[src/rtl/jt51_wrq.sv]
// Host-side write queue for the JT51 register file: buffers (addr, data) pairs and replays them as
// address/data strobes, respecting busy. Optional macro JT51_WRQ_SKIPADDR_EN skips redundant address strobes.
module jt51_wrq #(
  parameter int DEPTH_LOG2 = 4,
  parameter int GAP        = 2
) (
  input  logic                  rst,
  input  logic                  clk,
  input  logic                  flush,
  input  logic                  req_valid,
  output logic                  req_ready,
  input  logic [7:0]            req_addr,
  input  logic [7:0]            req_data,
  output logic [7:0]            mmr_din,
  output logic                  mmr_write,
  output logic                  mmr_a0,
  input  logic                  mmr_busy,
  output logic [DEPTH_LOG2:0]   level,
  output logic                  idle
);

  localparam int                  DEPTH     = 1 << DEPTH_LOG2;
  localparam logic [DEPTH_LOG2:0] FULL      = (DEPTH_LOG2+1)'(DEPTH);
  localparam logic [DEPTH_LOG2:0] ONE       = (DEPTH_LOG2+1)'(1);
  localparam logic [3:0]          HOLD_LAST = 4'(GAP - 1);

  typedef enum logic [2:0] {IDLE, ADDR, GAP1, DATA, HOLD, WBUSY} state_t;

  state_t                  state;
  logic [15:0]             mem [DEPTH];
  logic [DEPTH_LOG2-1:0]   wr_ptr, rd_ptr;
  logic [DEPTH_LOG2:0]     level_nxt;
  logic                    push, pop, skip;
  logic [7:0]              pop_addr, pop_data;
  logic [7:0]              cur_addr, cur_data;
  logic [3:0]              hold_cnt;

  // Pop only from a registered non-empty level, push only when not full; flush overrides both.
  assign push = req_valid & req_ready & ~flush;
  assign pop  = (state == IDLE) & (level != '0) & ~flush;
  assign {pop_addr, pop_data} = mem[rd_ptr];
  assign idle = (state == IDLE) & (level == '0);

  always_comb begin
    level_nxt = level;
    if (flush)
      level_nxt = '0;
    else if (push & ~pop)
      level_nxt = level + ONE;
    else if (pop & ~push)
      level_nxt = level - ONE;
  end

  always_ff @(posedge clk) begin
    if (push)
      mem[wr_ptr] <= {req_addr, req_data};
  end

  always_ff @(posedge clk or posedge rst) begin
    if (rst) begin
      wr_ptr    <= '0;
      rd_ptr    <= '0;
      level     <= '0;
      req_ready <= 1'b1;
    end else begin
      if (flush) begin
        wr_ptr <= '0;
        rd_ptr <= '0;
      end else begin
        if (push) wr_ptr <= wr_ptr + 1'b1;
        if (pop)  rd_ptr <= rd_ptr + 1'b1;
      end
      level     <= level_nxt;
      req_ready <= (level_nxt != FULL);
    end
  end

`ifdef JT51_WRQ_SKIPADDR_EN
  logic [7:0] last_addr;
  logic       last_valid;

  // The register file keeps the selected address latched, so a repeat address needs no strobe.
  assign skip = last_valid & (pop_addr == last_addr);

  always_ff @(posedge clk or posedge rst) begin
    if (rst) begin
      last_valid <= 1'b0;
    end else begin
      if (state == DATA) last_valid <= 1'b1;
      if (flush)         last_valid <= 1'b0;
    end
  end

  always_ff @(posedge clk) begin
    if (state == DATA) last_addr <= cur_addr;
  end
`else
  assign skip = 1'b0;
`endif

  always_ff @(posedge clk) begin
    if (pop) begin
      cur_addr <= pop_addr;
      cur_data <= pop_data;
    end
  end

  // Strobe outputs are registered: they are set on the transition into ADDR/DATA.
  always_ff @(posedge clk or posedge rst) begin
    if (rst) begin
      state     <= IDLE;
      mmr_write <= 1'b0;
      mmr_a0    <= 1'b0;
      mmr_din   <= '0;
      hold_cnt  <= '0;
    end else begin
      case (state)
        IDLE: begin
          if (pop) begin
            mmr_write <= 1'b1;
            if (skip) begin
              mmr_a0  <= 1'b1;
              mmr_din <= pop_data;
              state   <= DATA;
            end else begin
              mmr_a0  <= 1'b0;
              mmr_din <= pop_addr;
              state   <= ADDR;
            end
          end
        end
        ADDR: begin
          mmr_write <= 1'b0;
          state     <= GAP1;
        end
        GAP1: begin
          mmr_write <= 1'b1;
          mmr_a0    <= 1'b1;
          mmr_din   <= cur_data;
          state     <= DATA;
        end
        DATA: begin
          mmr_write <= 1'b0;
          hold_cnt  <= HOLD_LAST;
          state     <= HOLD;
        end
        HOLD: begin
          if (hold_cnt == '0)
            state <= WBUSY;
          else
            hold_cnt <= hold_cnt - 1'b1;
        end
        WBUSY: begin
          if (!mmr_busy) state <= IDLE;
        end
        default: state <= IDLE;
      endcase
    end
  end

endmodule

[config.mk]
export PLATFORM = ihp-sg13g2
export DESIGN_NAME = jt51_wrq
export DESIGN_NICKNAME = d
export VERILOG_FILES = /design/src/rtl/jt51_wrq.sv
export SDC_FILE = /design/constraint.sdc
export NUM_CORES = 1
export LEC_CHECK = 0
export ABC_AREA = 1
export ABC_CLOCK_PERIOD_IN_PS = 2000
export BUFFER_PORTS_ARGS = -buffer_cell sg13g2_buf_2
export CORE_ASPECT_RATIO = 0.5
export CORE_MARGIN = 20
export CORE_UTILIZATION = 65
export DETAILED_ROUTE_END_ITERATION = 7
export GPL_ROUTABILITY_DRIVEN = 1
export PLACE_DENSITY = 0.93
export SKIP_LAST_GASP = 1
export SYNTH_ARGS = -nofsm -noshare
export SYNTH_HDL_FRONTEND = slang
export SYNTH_SLANG_ARGS = --single-unit
[constraint.sdc]
create_clock -name clk -period 2 [get_ports clk]
set_clock_uncertainty 0.1 [all_clocks]
set_input_delay 0.1 -clock clk [delete_from_list [all_inputs] [get_ports clk]]
set_output_delay 0.1 -clock clk [all_outputs]
set_load 0.005 [all_outputs]
# Word level (Yosys, flattened, before mapping)
# Memories as Yosys holds them, arrays and structs flattened.
# Cells that the tools add are included.
# Widths: inputs -> output; s select.
[word_totals]
reg_bits = 39
ramBits = 256
out_inout_bits = 17
word_cells = 71
memories = 1
[op_classes]
n_addsub = 5
n_eq_ne = 10
muxes = 21
n_bitwise = 10
reduce_logical = 14
[mem_list]
columns = ["name", "depth", "width", "read_ports", "rd_clocked_by_memory_dff", "wr", "line", "source"]
rows = [
  ["mem", 16, 16, 1, 0, 1, "30", "logic [15:0] mem [DEPTH];"],
]
[ops]
columns = ["op", "n"]
rows = [
  ["$mux 4", 5],
  ["$pmux 3 s6", 1],
  ["$pmux 8 s2", 1],
  ["$mux 5", 3],
  ["$mux 3", 3],
  ["$add 4x1->4 const B", 2],
  ["$mux 8", 1],
  ["$ne 2x2->1 const B", 4],
  ["$pmux 4 s2", 1],
  ["$reduce_bool 2->1", 4],
  ["$and 1x1->1", 7],
  ["$eq 3x2->1 const B", 2],
  ["$eq 3x3->1 const B", 2],
  ["$reduce_and 2->1", 3],
  ["$add 5x1->5 const B", 1],
  ["$logic_not 5->1", 1],
  ["$ne 5x5->1 const B", 1],
  ["$reduce_bool 5->1", 1],
  ["$sub 5x1->5 const B", 1],
  ["$logic_not 4->1", 1],
  ["$mux 1", 4],
  ["$sub 4x1->4 const B", 1],
  ["$eq 3x1->1 const B", 1],
  ["$logic_not 3->1", 1],
  ["6 further kinds", 8],
]

# Depth between registers and ports, before layout
# Gate-level depths: netlist (run 1).
[depth]
ltp_word = 8
depth_mapped = 12

# Least setup slack after synthesis (run 1)
# No wires, ideal clock.
[synth_timing]
path_kind = "register to register"
startpoint = "register state[0]"
endpoint = "register mmr_din[3]"
setup_ns = 0.119
arrival_ns = 1.023
t_required_ns = 1.781
slack_ns = 0.758
path_stages_with_launch = 13
n_path_buf = 2
period_less_slack_ns = 1.242
path_cell_list = "dfrbpq_1 -> inv_4 -> nand2_2 -> nor2_2 -> nand2_2 -> nor2_2 -> inv_4 -> nand2_2 -> nand2_2 -> buf_8 -> buf_8 -> nand2_2 -> nand2_1"
[synth_between]
elab_chain_len = 5
word_cells_on_any_way = 8
classes_between = "2 x eq/ne; 1 x mux; 2 x bitwise; 3 x reduce/logical"
[synth_rtl]
columns = ["item", "line", "source"]
rows = [
  ["start, declared", "29", "state_t state;"],
  ["start signal, assigned", "111", "state <= IDLE;"],
  ["start signal, assigned", "124", "state <= DATA;"],
  ["start signal, assigned", "128", "state <= ADDR;"],
  ["$logic_not 3->1", "40, 117", ""],
  ["$and 1x1->1 (2 in series)", "40", "assign pop = (state == IDLE) & (level != '0) & ~flush;"],
  ["$ne 2x2->1 (no line)", "--", ""],
  ["$reduce_and 2->1 (no line)", "--", ""],
  ["end signal, assigned", "123", "mmr_din <= pop_data;"],
  ["end signal, assigned", "127", "mmr_din <= pop_addr;"],
  ["end signal, assigned", "139", "mmr_din <= cur_data;"],
  ["end, declared", "14", "output logic [7:0] mmr_din,"],
]
# Several ways; a longest one is shown, not always the timed one.
# A chain may end at the register's enable or synchronous reset.

# Worst setup path in the final report (run 1)
[layout_timing]
startpoint = "register rd_ptr[0]"
endpoint = "register mmr_din[1]"
[layout_between]
elab_chain_len = 3
[layout_rtl]
columns = ["item", "line", "source"]
rows = [
  ["start, declared", "31", "logic [DEPTH_LOG2-1:0] wr_ptr, rd_ptr;"],
  ["start signal, assigned", "71", "if (pop) rd_ptr <= rd_ptr + 1'b1;"],
  ["$mem_v2 16x16", "--", ""],
  ["$mux 8", "119", "if (pop) begin"],
  ["$pmux 8 s2", "117", "case (state)"],
]
# No other way between the ends. The select of a mux whose other input is x is not followed.

==> impl_metrics.csv, run 1 <==
group,metric,value,unit
sta,max_slew_margin,75.65,%
synthesis,syn_avg_cell_area,15.98,um2
clock_network,clk_pin_slew,0.03,ns
placement,port_buffers,37,
route,antenna_left,0,
synthesis,yosys-top-cells-area,"dfrbpq_1, nand2_1, o21ai_1",
run_status,status,"finished, final reports clean",
job,drv_cap,0,
die,ios,38,
final_layout,area_growth,20.56,%
route,drc,0,
power_and_ir_drop,power.density,587.5,nW/um2
final_layout,drive_above_1_share,7.738,%
synthesis,yosysTopAreaCellShare,56.90,%
clock_network,clock_latency,0.27,ns
worst_setup_path,path_class,"reg -> reg",
die,num_tap_cells,0,
worst_setup_path,arrival,1.97,ns
sta,period_share,96.25,%
die,fp.dieW,319.6,um
clock_network,clock_sinks,295,
sta,fanout_violations,0,
grt,grt_max_degree,9,
worst_setup_path,reg2reg_slack,0.08,ns
final_layout,diodes,0,
sta,finalHoldViolCount,0,
sta,fin_setup_tns,0,ns
clock_network,htree_levels,3,
grt,busiest_layer,"Metal2",
grt,use_metal3,23.57,%
die,num_rows,36,
grt,grt_pass1_wl,108.4,mm
synthesis,synth_cell_type_count,29,
worst_setup_path,cp_max_fo,7,
sta,final-setup-viol-count,0,
die,coreArea,38020,um2
route,wire_per_inst,36.76,um
clock_network,root_buffer,"buf_16",
synthesis,synth_area,25400,um2
grt,gr-usage-metal2,39.83,%
sta,drv_slew,0,
grt,first_global_vias,13960,
final_layout,final_nets,2048,
hold_path,hp-class,"in -> reg",
clock_network,cts_tree,"done",
worst_setup_path,cp.required,2.04,ns
worst_setup_path,critPathLaunchType,"flip-flop",
sta,max_freq,0.5195,GHz
grt,gr-usage-metal4,4.547,%
power_and_ir_drop,irDropWorstVdd,12600,uV
placement,gp_congestion,0.4814,
die,dieArea,57450,um2
die,initial_core_util,66.81,%
worst_setup_path,endpoint_kind,"flip-flop",
clock_network,clockBufferDepth,3,
grt,track_usage,16.55,%
route,totalWireLength,74.60,mm
power_and_ir_drop,p_total,17990,uW
synthesis,synth_flop_cell,"dfrbpq_1",
synthesis,synthCells,1589,
sta,worstMarginPinSlew,0.6106,ns
synthesis,synth_warnings,1,
grt,antenna_found_initial,0,
synthesis,synth-seq-cells,295,
sta,min_period,1.925,ns
route,first_pass_iters,6,
route,via_count,14750,
synthesis,yosys.area.top_type,"dfrbpq_1",
power_and_ir_drop,leakagePower,0.7228,uW
placement,dpl.hpwl,41.18,mm
route,drtIter0Drc,1943,
synthesis,yosysSeqAreaShare,56.90,%
grt,grt-ovfl-total,0,
clock_network,cts_buffers,46,
die,die_h,179.8,um
route,avgViaCountPerCell,7.269,
[cells by family (layout without fill, tap and decap cells)]
family / after synthesis / count (layout) / synth area share, %
AOI/OAI and AO/OA: 365 / 365 / 13.41
xor gates and xnor gates: 3 / 3 / 0.1715
buffers and inverters: 197 / 374 / 5.880
DFF: 295 / 295 / 56.90
muxes: 1 / 1 / 0.07144
other: 1 / 264 / 0.02858
and+or+nand+nor: 727 / 727 / 23.54
[cell usage after synthesis, types with 4 or more instances]
master	instances
nand2b_1	124
nor2_1	21
buf_1	66
nand2_1	356
a21oi_2	8
o21ai_1	270
and2_1	7
nand2_2	14
a21oi_1	62
buf_2	66
dfrbpq_1	295
a22oi_1	23
nor2_2	4
nand3b_1	4
nand4_1	5
inv_1	59
nor3_1	5
nand3_1	183
[layer usage]
metal   share of wire, %  wire length [um]
Metal5               2.2              1672
Metal4                19             14480
Metal3                39             29380
Metal2                39             29060
[stage by stage]
step	utilization, %	setup WS [ns]	instances	hold WS [ns]	instance area (um2)
6_report	80.55	0.07509	2029	0.01074	30620
5_1_grt	80.55	-0.02973	2029	0.01345	30620
3_3_place_gp	74.09	0.2521	1963	0.1753	28160
4_1_cts	80.38	0.05929	2023	0.0006027	30560
2_1_floorplan	-	0.7583	1852	0.1335	27310
3_5_place_dp	74.09	0.1779	1963	0.1785	28160
[repair_timing]
| item | in CTS | in global routing |
|---|---|---|
| resized for setup | 0 | 3 |
| endpoints found under the hold margin | 19 | 0 |
| setup endpoints to repair | 0 | 39 |
| setup buffers | 0 | 6 |
| hold buffers | 10 | 0 |
[worst paths after layout]
path | from | cells past startpoint | end
hold reg to reg | mem[5][10] | 2 | mem[5][10]
min in group asynchronous | rst | 2 | wr_ptr[3]
max in group asynchronous | rst | 4 | mmr_din[3]
setup / recovery | rd_ptr[0] | 10 | mmr_din[1]
hold / removal | req_addr[4] | 3 | mem[1][12]
setup reg to reg | rd_ptr[0] | 10 | mmr_din[1]
[cell usage in the layout, fill, tap and decap left out]
master and count:
a21o_1 1, a21oi_1 62, a21oi_2 8, a221oi_1 1, a22oi_1 23, and2_1 7, and3_1 1, buf_1 175
buf_16 49, buf_2 62, buf_4 14, buf_8 1, dfrbpq_1 295, dlygate4sd3_1 10, inv_1 59, inv_2 1
inv_4 3, mux2_1 1, nand2_1 356, nand2_2 14, nand2b_1 124, nand3_1 183, nand3b_1 4, nand4_1 5
nor2_1 21, nor2_2 4, nor2b_1 2, nor3_1 5, nor3_2 1, o21ai_1 270, tiehi 264, xnor2_1 3
[sequential cells by signal, indices dropped and copies added, names as in the netlist]
name,count
mem,256
cur_data,8
mmr_din,8
level,5
hold_cnt,4
rd_ptr,4
wr_ptr,4
state,3
mmr_a0,1
mmr_write,1
req_ready,1
[final cells by class]
cell class                 count  area (um2)
sequential                   295       14450
fill                        1223        7395
multi-input combinational   1096        9446
inverter                      62       355.6
clock inverter                 1       5.443
timing repair buffer         262        2223
tie                          264        1916
clock buffer                  49        2223
[power by group]
group | internal, uW | switching, uW
clock network | 3570 | 1930
logic | 1050 | 2210
registers | 8900 | 331
[critical path, stage by stage (launching register included)]
cell and delay, ns:
dfrbpq_1 0.28, buf_1 0.20, buf_2 0.18, buf_1 0.18
nand2b_1 0.09, nand3_1 0.08, nand3_1 0.15, nand3_1 0.14
nand3_1 0.23, nand2_1 0.11, nand2_1 0.07
No activity file was read; power rests on OpenSTA's default activity.
==> inputs of run 2 (changes only) <==
--- a/config.mk
+++ b/config.mk
@@ -8,9 +8,11 @@
 export ABC_AREA = 1
 export ABC_CLOCK_PERIOD_IN_PS = 2000
 export BUFFER_PORTS_ARGS = -buffer_cell sg13g2_buf_2
+export CELL_PAD_IN_SITES_DETAIL_PLACEMENT = 1
+export CELL_PAD_IN_SITES_GLOBAL_PLACEMENT = 1
 export CORE_ASPECT_RATIO = 0.5
 export CORE_MARGIN = 20
-export CORE_UTILIZATION = 65
+export CORE_UTILIZATION = 53
 export DETAILED_ROUTE_END_ITERATION = 7
 export GPL_ROUTABILITY_DRIVEN = 1
 export PLACE_DENSITY = 0.93
==> run 2 against run 1 <==
Hold slack better by 0.0068 ns. Final cell count up 0.64%. Power up 1.9%. Die area up 19%.
==> impl_metrics.csv, run 2 (same netlist as run 1, synthesis figures left out) <==
group,metric,value,unit
clock_network,clock_sinks,295,
final_layout,final_common_cell,"nand2_1",
final_layout,largest_register,"mem",
grt,first_global_vias,14570,
final_layout,fin_util,65.67,%
power_and_ir_drop,irDropWorstVdd,11150,uV
worst_setup_path,reg2reg_slack,0.09,ns
clock_network,htree_levels,3,
sta,fin_ws,0.01568,ns
placement,gp_congestion,0.4767,
final_layout,area_growth,20.85,%
worst_setup_path,cp_cell_sequence,"dlygate4sd3_1 > buf_2 > nor3_2 > buf_1 > nand3_1 > buf_1 > buf_1 > o21ai_1",
die,num_rows,40,
worst_setup_path,timing.rr.end,"mmr_din[0]",
sta,max_freq,0.5040,GHz
hold_path,min_to,"mem[5][8]",
die,fp.dieW,349.6,um
final_layout,drive_above_1_share,7.346,%
clock_network,cts_tree,"done",
worst_setup_path,cp.depth,8,
worst_setup_path,endpoint_kind,"flip-flop",
final_layout,fin_area,30690,um2
placement,port_buffers,37,
sta,max_slew_margin,79.08,%
sta,fanout_violations,0,
die,dieArea,68090,um2
worst_setup_path,critPathBufInv,5,
worst_setup_path,crit_family,"buffers and inverters",
sta,finalHoldViolCount,0,
final_layout,nFillCells,2993,
route,drc,0,
route,wire_per_inst,43.02,um
grt,grt-ovfl-total,0,
route,drtIter0Drc,1725,
sta,min_period,1.984,ns
final_layout,final_cell_mix,"nand2_1, dfrbpq_1, o21ai_1",
placement,placed_area,28220,um2
final_layout,regArea,14450,um2
worst_setup_path,cp.required,2.02,ns
worst_setup_path,arrival,2.00,ns
sta,rsz0062_at_grt,"no",
worst_setup_path,cp_max_fo,8,
job,drv_cap,0,
clock_network,cts_buffers,46,
worst_setup_path,path_class,"in -> reg",
sta,fin_setup_tns,0,ns
route,via_count,14940,
grt,grt_pass1_wl,126.4,mm
route,antenna_left,0,
sta,drv_slew,0,
die,initial_core_util,54.34,%
hold_path,hold_depth,3,
worst_setup_path,crit_path_top_delay_cell,"dlygate4sd3_1",
worst_setup_path,max_stage_delay,0.36,ns
sta,worstMarginPinSlew,0.5246,ns
grt,track_usage,16.42,%
final_layout,largest_reg_flops,256,
run_status,status,"finished, final reports clean",
die,die_h,194.8,um
hold_path,hp-start,"req_addr[0]",
final_layout,biggestRegsByFlops,"mem: 256 flops, cur_data: 8 flops, mmr_din: 8 flops",
die,coreArea,46740,um2
power_and_ir_drop,p_total,18330,uW
route,totalWireLength,87.86,mm
clock_network,root_buffer,"buf_16",
power_and_ir_drop,power.density,597.1,nW/um2
route,avgViaCountPerCell,7.317,
sta,final-setup-viol-count,0,
hold_path,hp-class,"in -> reg",
placement,dpl.hpwl,47.66,mm
sta,period_share,99.22,%
clock_network,clockBufferDepth,3,
power_and_ir_drop,leakagePower,0.9421,uW
final_layout,multi_input_area,9446,um2
grt,antenna_found_initial,0,
worst_setup_path,rr_startpoint,"rd_ptr[1]",
clock_network,clk_pin_slew,0.03,ns
die,ios,38,
final_layout,diodes,0,
final_layout,final_nets,2061,
grt,grt_max_degree,9,
worst_setup_path,rr_worst_depth,10,
worst_setup_path,cpMostUsedCell,"buf_1",
clock_network,clock_latency,0.28,ns
route,first_pass_iters,5,
placement,pre_cts_ws,0.07466,ns
die,num_tap_cells,0,
worst_setup_path,critPathLaunchType,"input port",
## run 2: metrics by stage
step,hold WS (ns),instances
floorplan,0.1335,1852
CTS,0.003380,2042
finish,0.01753,2042
global route,0.02302,2042
detailed placement,0.1788,1977
global placement,0.1750,1977
## run 2: metal layers
layer | track usage, % | routed length [um] | vias to the layer above
Metal1 | - | - | 6167
Metal2 | 40.02 | 39690 | 7304
Metal3 | 24.17 | 35880 | 1404
Metal4 | 3.185 | 11580 | 67
Metal5 | 0.2546 | 707 | -
## run 2: worst min-delay path: cells and delay by family
| family | cells | cell delay [ns] |
|---|---|---|
| buf+inv | 2 | 0.16 |
| compound gates | 1 | 0.09 |
## run 2: worst max path at each step
| stage | from | end | slack (ns) |
|---|---|---|---|
| after global placement | flush | mem[14][10] | 0.14 |
| after CTS | flush | mem[12][2] | 0.15 |
| after detailed placement | flush | mem[14][5] | 0.07 |
| final | flush | mem[12][2] | 0.02 |
| after global routing | rd_ptr[1] | mmr_din[0] | 0.007 |
| after floorplan | state[0] | mmr_din[3] | 0.76 |
## run 2: timing repair
| item | CTS | global route |
|---|---|---|
| gates resized for setup | 0 | 4 |
| endpoints found under the setup margin | 1 | 5 |
| setup buffers | 3 | 0 |
| pin swaps | 1 | 0 |
| hold endpoints to repair | 18 | 0 |
| hold buffers | 12 | 0 |
## run 2: cell type report
cell class | instances | area share (%)
repair buffers | 275 | 7.484
flip-flops and latches | 295 | 47.08
inverters | 62 | 1.159
multi-input cells | 1096 | 30.77
tie cells | 264 | 6.242
clock buffers | 49 | 7.241
clock inverters | 1 | 0.01773
## run 2: report_power, final
group	internal, uW	switching (uW)	total [uW]
Combinational	1090	2370	3460
Sequential	8890	327	9220
Clock	3570	2070	5650
Total	13600	4780	18300
==> inputs of run 3 (changes only) <==
--- a/config.mk
+++ b/config.mk
@@ -6,16 +6,16 @@
 export NUM_CORES = 1
 export LEC_CHECK = 0
 export ABC_AREA = 1
-export ABC_CLOCK_PERIOD_IN_PS = 2000
+export ABC_CLOCK_PERIOD_IN_PS = 2100
 export BUFFER_PORTS_ARGS = -buffer_cell sg13g2_buf_2
 export CELL_PAD_IN_SITES_DETAIL_PLACEMENT = 1
 export CELL_PAD_IN_SITES_GLOBAL_PLACEMENT = 1
 export CORE_ASPECT_RATIO = 0.5
 export CORE_MARGIN = 20
-export CORE_UTILIZATION = 53
+export CORE_UTILIZATION = 50
 export DETAILED_ROUTE_END_ITERATION = 7
 export GPL_ROUTABILITY_DRIVEN = 1
-export PLACE_DENSITY = 0.93
+export PLACE_DENSITY_LB_ADDON = 0.1
 export SKIP_LAST_GASP = 1
 export SYNTH_ARGS = -nofsm -noshare
 export SYNTH_HDL_FRONTEND = slang
==> constraint.sdc (replaced) <==
create_clock -name clk -period 2.1 [get_ports clk]
set_clock_uncertainty 0.1 [all_clocks]
set_input_delay 0.105 -clock clk [delete_from_list [all_inputs] [get_ports clk]]
set_output_delay 0.105 -clock clk [all_outputs]
set_load 0.005 [all_outputs]
==> run 3 against run 2 <==
Clock power decreased by 9.2%. Die area increased by 5.0%. Register-to-register slack improved by 0.12 ns. Critical path depth is 1 higher. Routed wire length down 28%. Cell area is essentially flat. Count of clock-buffer cells in the layout unchanged. Final cell count is 0.15% lower. Sequential share of layout area barely moved. First-iteration DRC count decreased by 60%. Via count shrank 18%. Flip-flop and latch count did not move. Critical path type unchanged. Largest cell class unchanged. Largest power group unchanged.
==> impl_metrics.csv, run 3 (same netlist as run 1, synthesis figures left out) <==
group,metric,value,unit
worst_setup_path,cp_max_fo,8,
die,die_h,199.4,um
sta,finalHoldViolCount,0,
sta,rsz0062_at_grt,"no",
final_layout,final_common_cell,"nand2_1",
sta,drv_slew,0,
worst_setup_path,critPathLaunchType,"input port",
route,first_pass_iters,5,
route,antenna_left,0,
final_layout,largest_register,"mem",
final_layout,drive_above_1_share,7.111,%
placement,port_buffers,37,
power_and_ir_drop,power.density,548.4,nW/um2
sta,worstMarginPinSlew,0.7001,ns
sta,holdWs,0.01540,ns
worst_setup_path,reg2reg_slack,0.21,ns
worst_setup_path,path_class,"in -> reg",
grt,track_usage,11.52,%
die,fp.dieW,358.7,um
grt,first_global_vias,12780,
job,drv_cap,0,
grt,grt_pass1_wl,94.79,mm
final_layout,biggestRegsByFlops,"mem: 256 flops, cur_data: 8 flops, mmr_din: 8 flops",
placement,placed_area,28160,um2
route,via_count,12230,
die,num_tap_cells,0,
placement,gp_congestion,0.4808,
route,drc,0,
power_and_ir_drop,irDropWorstVdd,16250,uV
final_layout,final_cell_mix,"nand2_1, dfrbpq_1, o21ai_1",
final_layout,area_growth,20.75,%
sta,fanout_violations,0,
grt,grt-ovfl-total,0,
route,totalWireLength,63.42,mm
power_and_ir_drop,p_total,16820,uW
worst_setup_path,cp.required,2.12,ns
clock_network,ctsResizeCount,0,
die,ios,38,
route,avgViaCountPerCell,5.998,
clock_network,clock_sinks,295,
final_layout,final_nets,2058,
final_layout,largest_reg_flops,256,
sta,max_slew_margin,72.08,%
sta,fin_setup_tns,0,ns
sta,period_share,97.80,%
clock_network,htree_levels,3,
clock_network,root_buffer,"buf_16",
clock_network,cts_buffers,46,
final_layout,diodes,0,
clock_network,clock_latency,0.27,ns
die,initial_core_util,51.50,%
clock_network,clockBufferDepth,3,
clock_network,cts_tree,"done",
clock_network,clk_pin_slew,0.02,ns
grt,antenna_found_initial,0,
sta,min_period,2.054,ns
die,dieArea,71520,um2
sta,final-setup-viol-count,0,
power_and_ir_drop,leakagePower,1.126,uW
final_layout,fin_area,30670,um2
route,wire_per_inst,31.10,um
grt,grt_max_degree,9,
die,coreArea,49320,um2
worst_setup_path,endpoint_kind,"flip-flop",
placement,dpl.hpwl,48.24,mm
route,drtIter0Drc,687,
hold_path,hp-class,"in -> reg",
sta,max_freq,0.4869,GHz
die,num_rows,41,
run_status,status,"finished, final reports clean",
worst_setup_path,arrival,2.08,ns
run 3: path summary, 6_finish.rpt:
check,startpoint,to,cells after the start
setup / recovery,flush,mem[12][5],9
hold / removal,req_addr[2],mem[1][10],3
setup reg to reg,req_ready,mem[12][5],7
hold reg to reg,mem[1][10],mem[1][10],2
max in group asynchronous,rst,hold_cnt[1],4
min in group asynchronous,rst,level[4],2
run 3: per-layer routing:
metal	vias to the layer above	part of all wire, %	routed length (um)	global-route usage, %
Metal2	5838	49	31080	26.28
Metal3	252	48	30610	20.25
Metal4	6	2.5	1582	0.1388
Metal5	-	0.22	138	0
Metal1	6134	-	-	-
run 3: repair_timing:
| item | in CTS | in global routing |
|---|---|---|
| endpoints found under the hold margin | 21 | 0 |
| setup endpoints to repair | 0 | 17 |
| hold buffers | 12 | 0 |
| setup buffers | 0 | 7 |
run 3: worst max-delay path: stages:
cell and delay, ns:
dlygate4sd3_1 0.36, buf_2 0.15, nor3_2 0.18, buf_1 0.19, buf_1 0.19, nand3_1 0.41, buf_4 0.24, buf_1 0.13
o21ai_1 0.13
run 3: layout make-up:
type | count | area, um2
multi-input cells | 1096 | 9446
flip-flops and latches | 295 | 14450
clock buffers | 49 | 2223
clock inverters | 1 | 5.443
fillers | 3263 | 18650
tie cells | 264 | 1916
inverters | 62 | 353.8
repair buffers | 272 | 2273
run 3: through the flow:
step | cells | util (%) | setup slack, ns
after global routing | 2039 | 62.18 | 0.03720
after global placement | 1970 | 57.11 | 0.1587
after detailed placement | 1970 | 57.11 | 0.1369
after floorplan | 1852 | - | 0.8583
final | 2039 | 62.18 | 0.04619
after CTS | 2032 | 62.02 | 0.01677
run 3: power by group:
group	switching, uW	internal, uW	total [uW]
combinational	1940	1010	2960
clock	1740	3400	5130
sequential	254	8470	8730
